$ cat config.mk
export PLATFORM = ihp-sg13g2
export DESIGN_NAME = t_pulse_debouncer
export DESIGN_NICKNAME = d
export VERILOG_FILES = /design/src/rtl/t_pulse_debouncer.sv
export SDC_FILE = /design/constraint.sdc
export NUM_CORES = 1
export LEC_CHECK = 0
export ABC_CLOCK_PERIOD_IN_PS = 1030
export BUFFER_PORTS_ARGS = -buffer_cell sg13g2_buf_2
export CORE_AREA = 20 20 83 86
export DETAILED_ROUTE_END_ITERATION = 8
export DIE_AREA = 0 0 103 106
export SLEW_MARGIN = 20
export SYNTH_ARGS = -nofsm -noshare
export SYNTH_HDL_FRONTEND = slang
export SYNTH_SLANG_ARGS = --single-unit
export TNS_END_PERCENT = 20
$ cat constraint.sdc
create_clock -name clk -period 1.03 [get_ports clk]
set_input_delay 0.0515 -clock clk [delete_from_list [all_inputs] [get_ports clk]]
set_output_delay 0.0515 -clock clk [all_outputs]
set_load 0.02 [all_outputs]
$ cat src/rtl/t_pulse_debouncer.sv
// Push-button conditioner: two-flop synchroniser, four-state debounce FSM with a
// stable-time counter, and a single-cycle toggle strobe per accepted press.
module t_pulse_debouncer #(
    parameter int unsigned DEBOUNCE_CYCLES = 16,
    parameter int unsigned CNT_W = (DEBOUNCE_CYCLES > 1) ? $clog2(DEBOUNCE_CYCLES) : 1
) (
    input  logic       clk,
    input  logic       rst,
    input  logic       btn_in,
    input  logic       en,
    output logic       t_pulse,
    output logic       btn_level,
    output logic [7:0] press_cnt
);

    typedef enum logic [1:0] {
        IDLE     = 2'd0,
        ARM_HIGH = 2'd1,
        HIGH     = 2'd2,
        ARM_LOW  = 2'd3
    } state_e;

    localparam logic [CNT_W-1:0] CNT_LAST = CNT_W'(DEBOUNCE_CYCLES - 1);

    logic             sync1_q, sync1_d;
    logic             sync2_q, sync2_d;
    state_e           state_q, state_d;
    logic [CNT_W-1:0] cnt_q, cnt_d;
    logic             t_pulse_q, t_pulse_d;
    logic             btn_level_q, btn_level_d;
    logic [7:0]       press_cnt_q, press_cnt_d;

    always_ff @(posedge clk or posedge rst) begin
        if (rst) begin
            sync1_q     <= 1'b0;
            sync2_q     <= 1'b0;
            state_q     <= IDLE;
            cnt_q       <= '0;
            t_pulse_q   <= 1'b0;
            btn_level_q <= 1'b0;
            press_cnt_q <= 8'd0;
        end else begin
            sync1_q     <= sync1_d;
            sync2_q     <= sync2_d;
            state_q     <= state_d;
            cnt_q       <= cnt_d;
            t_pulse_q   <= t_pulse_d;
            btn_level_q <= btn_level_d;
            press_cnt_q <= press_cnt_d;
        end
    end

    // Next-state and output logic; only the synchronised sample feeds the FSM.
    always_comb begin
        sync1_d     = btn_in;
        sync2_d     = sync1_q;
        state_d     = state_q;
        cnt_d       = cnt_q;
        t_pulse_d   = 1'b0;
        btn_level_d = btn_level_q;
        press_cnt_d = press_cnt_q;

        unique case (state_q)
            IDLE: begin
                if (sync2_q) begin
                    state_d = ARM_HIGH;
                    cnt_d   = '0;
                end
            end
            ARM_HIGH: begin
                if (!sync2_q) begin
                    state_d = IDLE;
                end else if (cnt_q == CNT_LAST) begin
                    state_d     = HIGH;
                    btn_level_d = 1'b1;
                    t_pulse_d   = en;
                    if (en) begin
                        press_cnt_d = press_cnt_q + 8'd1;
                    end
                end else begin
                    cnt_d = cnt_q + CNT_W'(1);
                end
            end
            HIGH: begin
                if (!sync2_q) begin
                    state_d = ARM_LOW;
                    cnt_d   = '0;
                end
            end
            ARM_LOW: begin
                if (sync2_q) begin
                    state_d = HIGH;
                end else if (cnt_q == CNT_LAST) begin
                    state_d     = IDLE;
                    btn_level_d = 1'b0;
                end else begin
                    cnt_d = cnt_q + CNT_W'(1);
                end
            end
            default: begin
                state_d = IDLE;
            end
        endcase
    end

    assign t_pulse   = t_pulse_q;
    assign btn_level = btn_level_q;
    assign press_cnt = press_cnt_q;

endmodule

==> impl_metrics.tcl, run 1 <==
set metrics [dict create \
    dp.final_hpwl_um 1620 \
    place_congestion 0.514 \
    hp-class "in2reg" \
    drt_pre_antenna_iters 4 \
    yosysMostFrequentCell "dfrbpq_1" \
    n_fill_cell 232 \
    cts_buffer_depth 2 \
    crit_type "reg2reg" \
    clockRootBuffer "buf_2" \
    synth.cell_area_um2 1390 \
    intPower_w 0.00110 \
    antenna_found_initial 0 \
    start_util 0.368 \
    syn-num-nets 70 \
    synth.distinct_cells 18 \
    vias_per_cell 5.65 \
    final.setup.tns_ns 0 \
    drt-total-wl_um 2080 \
    clkLatencyLatePin_ns 0.18 \
    final_net_count 101 \
    slew_viol_final 0 \
    hold_viol 0 \
    ys_warn_count 1 \
    place_inst 89 \
    postLayoutCoreUtil 0.434 \
    drc 0 \
    hold_ws_ns 0.103 \
    n_tap_cell 0 \
    ys_seq_elements 18 \
    avgSynthCellArea_um2 21.0 \
    grt.total_usage 0.0306 \
    synthTopCellsByArea "dfrbpq_1, xnor2_1, nand2_1" \
    period_share 0.951 \
    die_h_um 106 \
    grt_pass1_wl_um 3510 \
    numCtsBuffers 5 \
    drive_gt1_frac 0.206 \
    setup_viol 0 \
    outcome "complete, no violations" \
    io_pins 14 \
    wl_per_cell_um 21.4 \
    cts-htree-levels 2 \
    cap_violations 0 \
    antenna_cells 0 \
    finalWorstPathRequiredPeriod_ns 0.979 \
    synth_cells 66 \
    power_switching_w 0.000192 \
    ant_nets 0 \
    num_vias 548 \
    core_um2 3770 \
    relSlewSlack 0.935 \
    p_sw_frac 0.149 \
    yosysTopAreaCellShare 0.635 \
    arrival_ns 1.05 \
    drv_fanout 0 \
    postCtsSetupBuffers 0 \
    dp_slack_ns 0.0296 \
    cts.sinks 18 \
    clock.fmax_ghz 1.02 \
    crit_fanout 8 \
    dieWidth_um 103 \
    io_buffers 13 \
    grt_max_degree 9 \
    fin_cells 97 \
    rsz0062_at_grt "false" \
    initialDrtViolationCount 79 \
    finalClockSkew_ns 0.00770 \
    path_clk_slew_ns 0.06 \
    powerDensity_nw_per_um2 790 \
    cts_tree "built" \
    cp-end-kind "register" \
    combPwrFrac 0.053 \
    grt_overflow 0 \
    die_area_um2 10900 \
    syn_to_final_growth_pct 18.0 \
    setup_slack_ns 0.0510 \
    p_leak_nw 140 \
    yosys.area.top_type "dfrbpq_1" \
    cp.required_ns 1.10 \
    cp-start-kind "register" \
    synth_ff_type "dfrbpq_1" \
    p_seq_frac 0.756 \
    num_rows 16 \
    yosys-top-cells-count "dfrbpq_1, nand2_1, xnor2_1" \
    tightest_slew_ns 0.164 \
    peakVddDrop_uv 7150 \
    clock_power_share 0.191 \
    grt_pass1_vias 604 \
    yosysSeqAreaShare 0.635 \
]
-- layout by cell type, fill, tap and decap left out --
cell	n
a22oi_1	3
buf_2	19
nand2b_1	1
dlygate4sd3_1	1
nor2b_1	1
or2_1	1
inv_1	7
o21ai_1	3
xor2_1	3
nand4_1	2
nand3_1	3
and3_1	3
xnor2_1	6
dfrbpq_1	18
and4_2	1
mux2_1	1
nand2_1	8
a21oi_1	3
buf_1	10
and4_1	1
and2_1	2
-- power by group through the flow --
stage | Sequential [W] | Combinational [W] | Clock, W
after global placement | 0.000994 | 0.0000631 | 0
after floorplan | 0.000998 | 0.0000315 | 0
after global routing | 0.000977 | 0.0000786 | 0.000289
after detailed placement | 0.000993 | 0.0000658 | 0
final | 0.000979 | 0.0000686 | 0.000247
after CTS | 0.000978 | 0.0000684 | 0.000259
-- layer usage --
layer	up-vias	GRT usage	routed length (um)
Metal5	-	0	0
Metal4	0	0	40
Metal3	9	0.0520	996
Metal2	242	0.0736	1040
Metal1	297	-	-
-- stage by stage --
stage          power, W  instance area, um^2
2_1_floorplan   0.00103                 1390
3_3_place_gp    0.00106                 1560
3_5_place_dp    0.00106                 1560
4_1_cts         0.00131                 1640
5_1_grt         0.00135                 1640
6_report        0.00129                 1640
-- layout make-up --
cell class	count	area, um^2	share of cell area
clock buffers	5	45.4	0.0277
clock inverters	2	10.9	0.00664
inverters	5	27.2	0.0166
multi-input cells	42	457	0.279
flip-flops and latches	18	882	0.538
repair buffers	25	216	0.132
-- sequential cells by signal, summed over array words and instances, names as in the netlist --
signal and flops:
press_cnt 8, cnt_q 4, state_q 2, btn_level 1, sync1_q 1, sync2_q 1, t_pulse 1
-- final timing paths --
kind	from	to	slack, ns	cells past startpoint
min in group asynchronous	rst	press_cnt[1]	0.20	2
min	en	t_pulse	0.10	2
max	cnt_q[2]	press_cnt[5]	0.05	5
max in group asynchronous	rst	btn_level	0.62	3
max reg2reg	cnt_q[2]	press_cnt[5]	0.05	5
min reg2reg	sync1_q	sync2_q	0.21	0
-- kinds of logic after synthesis --
| kind of cell | Yosys count | share of synthesized area |
|---|---|---|
| multiplexers | 1 | 0.0131 |
| flip-flops | 18 | 0.635 |
| AO/OA/AOI/OAI | 9 | 0.0627 |
| AND/OR/NAND/NOR | 23 | 0.158 |
| buffers and inverters | 6 | 0.0366 |
| XOR/XNOR | 9 | 0.0941 |
-- worst max-delay path, cell delays in order, from the launching register on --
cell and delay (ns):
dfrbpq_1 0.19, and4_1 0.16, and4_2 0.25, buf_1 0.11, nand2_1 0.06, xnor2_1 0.09
-- repair_timing --
| item | 4_1_cts | 5_1_grt |
|---|---|---|
| hold buffers | 1 | 0 |
| gates resized for setup | 0 | 1 |
| endpoints found under the setup margin | 0 | 5 |
| hold endpoints to repair | 1 | 0 |
No activity file was read; power rests on OpenSTA's default activity.
==> inputs of run 2 (changes only) <==
ABC_AREA = 1   (was default)
==> run 2 against run 1 <==
Effect of this change:
- combinational power grew 100%
- final cell count is 3.1% higher
- critical path type unchanged
- critical endpoint is now press_cnt[6]
- clock skew shrank 0.00079 ns
==> impl_metrics.tcl, run 2 <==
set metrics [dict create \
    drive_gt1_frac 0.280 \
    final.setup.tns_ns 0 \
    stdcell_area_um2 1620 \
    syn-num-nets 76 \
    crit_end "press_cnt[6]" \
    ant_nets 0 \
    antenna_cells 0 \
    clock_power_share 0.166 \
    final_cell_mix "buf_2, dfrbpq_1, inv_1" \
    hold_ws_ns 0.112 \
    grt_max_degree 9 \
    yosys.area.top_type "dfrbpq_1" \
    r2r_slack_ns 0.10 \
    synth.cell_area_um2 1360 \
    final_net_count 104 \
    startpoint "state_q[1]" \
    cts_buffer_depth 2 \
    start_util 0.361 \
    dp.final_hpwl_um 1480 \
    period_share 0.899 \
    cts.sinks 18 \
    yosysTopAreaCellShare 0.648 \
    relSlewSlack 0.927 \
    core_um2 3770 \
    cp-start-kind "register" \
    p_leak_nw 141 \
    p_seq_frac 0.740 \
    cts-htree-levels 2 \
    wl_per_cell_um 19.3 \
    cp.required_ns 1.10 \
    finalClockSkew_ns 0.00690 \
    finalWorstPathRequiredPeriod_ns 0.926 \
    arrival_ns 1.00 \
    hp-class "in2reg" \
    r2r-end "press_cnt[6]" \
    hold_viol 0 \
    powerDensity_nw_per_um2 927 \
    die_h_um 106 \
    drt-total-wl_um 1930 \
    r2r-start "state_q[1]" \
    synthTopCellsByArea "dfrbpq_1, a21oi_1, nor2_1" \
    yosys-top-cells-count "dfrbpq_1, a21oi_1, inv_1, nor2_1, nand2_1" \
    crit_type "reg2reg" \
    io_buffers 13 \
    grt_overflow 0 \
    drc 0 \
    drt_pre_antenna_iters 4 \
    drv_fanout 0 \
    syn_to_final_growth_pct 18.9 \
    r2r_cells 7 \
    tightest_slew_ns 0.184 \
    synth.distinct_cells 13 \
    peakVddDrop_uv 2920 \
    cp-end-kind "register" \
    antenna_found_initial 0 \
    n_fill_cell 241 \
    placed_cell_area_um2 1510 \
    synth_ff_type "dfrbpq_1" \
    intPower_w 0.00123 \
    numCtsBuffers 5 \
    combPwrFrac 0.094 \
    yosysSeqAreaShare 0.648 \
    synth_cells 72 \
    vias_per_cell 5.24 \
    ys_warn_count 1 \
    yosysMostFrequentCell "dfrbpq_1" \
    final_common_cell "buf_2" \
    dieWidth_um 103 \
    clkLatencyLatePin_ns 0.19 \
    crit_fanout 6 \
    p_sw_frac 0.179 \
    num_rows 16 \
    num_vias 524 \
    initialDrtViolationCount 58 \
    grt_pass1_wl_um 3250 \
    finalPower_w 0.00150 \
    power_switching_w 0.000269 \
    n_tap_cell 0 \
    io_pins 14 \
    clockRootBuffer "buf_2" \
    clock.fmax_ghz 1.08 \
    place_congestion 0.504 \
    grt_pass1_vias 561 \
    setup_viol 0 \
    slew_viol_final 0 \
    die_area_um2 10900 \
    largest_register_ffs 8 \
    cap_violations 0 \
    outcome "complete, no violations" \
    avgSynthCellArea_um2 18.9 \
    path_clk_slew_ns 0.06 \
    grt.total_usage 0.0295 \
    fin_cells 100 \
    ys_seq_elements 18 \
    place_inst 89 \
    cts_tree "built" \
]
## run 2: cell count changes after synthesis, moves of 3 or more
cell     before  now
nor2_1        0    9
a21oi_1       3    9
inv_1         5    9
a22oi_1       3    0
and3_1        3    0
nand2_1       8    5
nor2b_2       0    3
## run 2: through the flow
| stage | util | worst slack [ns] |
|---|---|---|
| floorplan | - | 0.108 |
| detailed placement | 0.400 | 0.0711 |
| global placement | 0.400 | 0.0914 |
| global route | 0.429 | -0.0165 |
| finish | 0.429 | 0.104 |
| CTS | 0.419 | 0.0327 |
## run 2: area by class of cell
type	count	area, um^2	share of cell area
Clock inverter	2	10.9	0.00673
Multi-Input combinational cell	45	441	0.272
Sequential cell	18	884	0.546
Inverter	9	49.0	0.0303
Clock buffer	5	45.4	0.0280
Timing Repair Buffer	21	189	0.117
## run 2: kinds of logic (layout without fill, tap and decap cells)
family | count (synthesis) | count (layout) | synth area share
simple gates | 28 | 28 | 0.179
flops | 18 | 18 | 0.648
compound gates | 11 | 11 | 0.0733
buf+inv | 9 | 37 | 0.0360
xor+xnor | 6 | 6 | 0.0640
## run 2: critical path, stage by stage (launching register included)
cell,delay (ns)
dfrbpq_1,0.20
inv_1,0.06
nand2_2,0.06
nor2b_1,0.06
nor2b_2,0.15
buf_2,0.11
nand3_1,0.08
xnor2_1,0.11
## run 2: worst min path at each step
| stage | from | end | depth (start not counted) |
|---|---|---|---|
| floorplan | btn_in | sync1_q | 0 |
| global placement | btn_in | sync1_q | 1 |
| detailed placement | btn_in | sync1_q | 1 |
| CTS | en | t_pulse | 3 |
| global route | en | t_pulse | 3 |
| finish | en | t_pulse | 3 |
## run 2: power groups by stage
stage,sequential (W),combinational [W],clock [W]
floorplan,0.00111,0.000103,0
global placement,0.00112,0.000133,0
detailed placement,0.00112,0.000138,0
CTS,0.00111,0.000140,0.000262
global route,0.00112,0.000160,0.000295
finish,0.00111,0.000140,0.000250
## run 2: per-layer routing
metal | wire length, um | up-vias | global-route usage
Metal3 | 890 | 8 | 0.0484
Metal1 | - | 298 | -
Metal5 | 0 | - | 0
Metal2 | 1020 | 218 | 0.0731
Metal4 | 24 | 0 | 0
## run 2: what timing repair did
| action | CTS | global route |
|---|---|---|
| endpoints found under the setup margin | 0 | 6 |
| hold buffers | 1 | 0 |
| gates resized for setup | 0 | 4 |
| hold endpoints to repair | 1 | 0 |
| setup buffers | 0 | 3 |
==> inputs of run 3 (changes only) <==
ABC_CLOCK_PERIOD_IN_PS = 1000   (was 1030)
SLEW_MARGIN = 5   (was 20)
clock period = 1 ns   (was 1.03 ns; I/O delays follow)
==> run 3 against run 2 <==
Effect of this change:
- global-route usage rose by 0.11 points
- final cell count fell by 1.0%
- clock power rose by 7%
- power rose by 3.8%
- critical path type unchanged
- largest power group unchanged
==> impl_metrics.tcl, run 3 (synthesis results as in run 2) <==
set metrics [dict create \
    slew_viol_final 0 \
    dieWidth_um 103 \
    hp-class "in2async" \
    finalClockSkew_ns 0.00513 \
    final_net_count 103 \
    vias_per_cell 5.33 \
    tightest_slew_ns 0.194 \
    slowest_stage "dfrbpq_1" \
    antenna_cells 0 \
    die_area_um2 10900 \
    dp.final_hpwl_um 1540 \
    finalWorstPathRequiredPeriod_ns 0.904 \
    postLayoutCoreUtil 0.427 \
    numCtsBuffers 5 \
    final_common_cell "buf_2" \
    crit_fanout 6 \
    drt-total-wl_um 2030 \
    final_cell_mix "buf_2, dfrbpq_1, inv_1" \
    place_congestion 0.505 \
    ant_nets 0 \
    drc 0 \
    cp-start-kind "register" \
    crit_path_max_incr_delay_ns 0.19 \
    die_h_um 106 \
    cap_violations 0 \
    grt_max_degree 9 \
    cts_tree "built" \
    io_buffers 13 \
    initialDrtViolationCount 21 \
    finalPower_w 0.00156 \
    wl_per_cell_um 20.5 \
    clock.fmax_ghz 1.11 \
    p_leak_nw 142 \
    final.setup.tns_ns 0 \
    dp_slack_ns 0.0569 \
    grt_pass1_wl_um 3340 \
    drv_fanout 0 \
    cts.sinks 18 \
    drive_gt1_frac 0.293 \
    worstPathCellList "inv_1 -> nand2_1 -> nor2b_1 -> nor2b_2 -> inv_1 -> nor2b_2 -> xor2_1" \
    arrival_ns 0.98 \
    setup_slack_ns 0.0961 \
    core_um2 3770 \
    crit_buf_inv 2 \
    path_clk_slew_ns 0.06 \
    io_pins 14 \
    clockRootBuffer "buf_2" \
    n_tap_cell 0 \
    clkLatencyLatePin_ns 0.20 \
    start_util 0.361 \
    drt_pre_antenna_iters 4 \
    critical_path.top_delay_family "simple AND/OR/NAND/NOR gates" \
    largest_register_ffs 8 \
    setup_viol 0 \
    grt_overflow 0 \
    outcome "complete, no violations" \
    num_rows 16 \
    period_share 0.904 \
    crit_type "reg2reg" \
    cp-end-kind "register" \
    num_vias 528 \
    cts-htree-levels 2 \
    grt.total_usage 0.0305 \
    cp.required_ns 1.07 \
    antenna_found_initial 0 \
    relSlewSlack 0.923 \
    peakVddDrop_uv 10100 \
    grt_pass1_vias 526 \
    syn_to_final_growth_pct 18.5 \
    cts_buffer_depth 2 \
    hold_viol 0 \
    powerDensity_nw_per_um2 966 \
]
==> run 3: cell count changes in the layout (fill, tap and decap cells not counted) <==
cell,previous run,this run
nand2_1,4,5
nor2b_1,3,2
nand2_2,3,2
buf_2,20,19
dfrbpq_2,1,3
dfrbpq_1,17,15
nor2b_2,3,4
==> run 3: layout make-up <==
| class | instances | area (um^2) |
|---|---|---|
| multi-input cells | 45 | 441 |
| fillers | 232 | 2160 |
| repair buffers | 20 | 180 |
| flip-flops and latches | 18 | 887 |
| clock buffers | 5 | 45.4 |
| clock inverters | 2 | 10.9 |
| inverters | 9 | 49.0 |
==> run 3: timing repair <==
action / 4_1_cts / 5_1_grt
gates resized for setup: 0 / 5
hold buffers: 1 / 0
endpoints found under the setup margin: 0 / 6
endpoints found under the hold margin: 1 / 0
setup buffers: 0 / 1
==> run 3: worst paths after layout <==
kind                                end  slack (ns)       start  depth (start not counted)
min in group clk                sync2_q        0.20     sync1_q                          0
min reg2reg                     sync2_q        0.20     sync1_q                          0
max in group asynchronous       t_pulse        0.62         rst                          3
max                        press_cnt[5]         0.1  state_q[1]                          7
min                           btn_level        0.12         rst                          2
max reg2reg                press_cnt[5]         0.1  state_q[1]                          7
==> run 3: routing by layer <==
layer | up-vias | wire, um | track usage | part of all wire
Metal1 | 295 | - | - | -
Metal2 | 225 | 1060 | 0.0805 | 0.52
Metal3 | 6 | 938 | 0.0461 | 0.46
Metal4 | 2 | 33 | 0.000920 | 0.016
Metal5 | - | 1 | 0 | 0.00049
==> run 3: power breakdown <==
group	switching [W]	internal, W	total (W)
logic	0.0000774	0.0000664	0.000144
clock network	0.000163	0.000105	0.000268
registers	0.0000459	0.00110	0.00115
total	0.000286	0.00127	0.00156
==> run 3: stage by stage <==
stage | cells | hold WS [ns] | instance area (um^2)
floorplan | 72 | 0.0822 | 1360
global placement | 90 | 0.141 | 1520
detailed placement | 90 | 0.141 | 1520
CTS | 98 | 0.123 | 1590
global route | 99 | 0.122 | 1610
finish | 99 | 0.120 | 1610
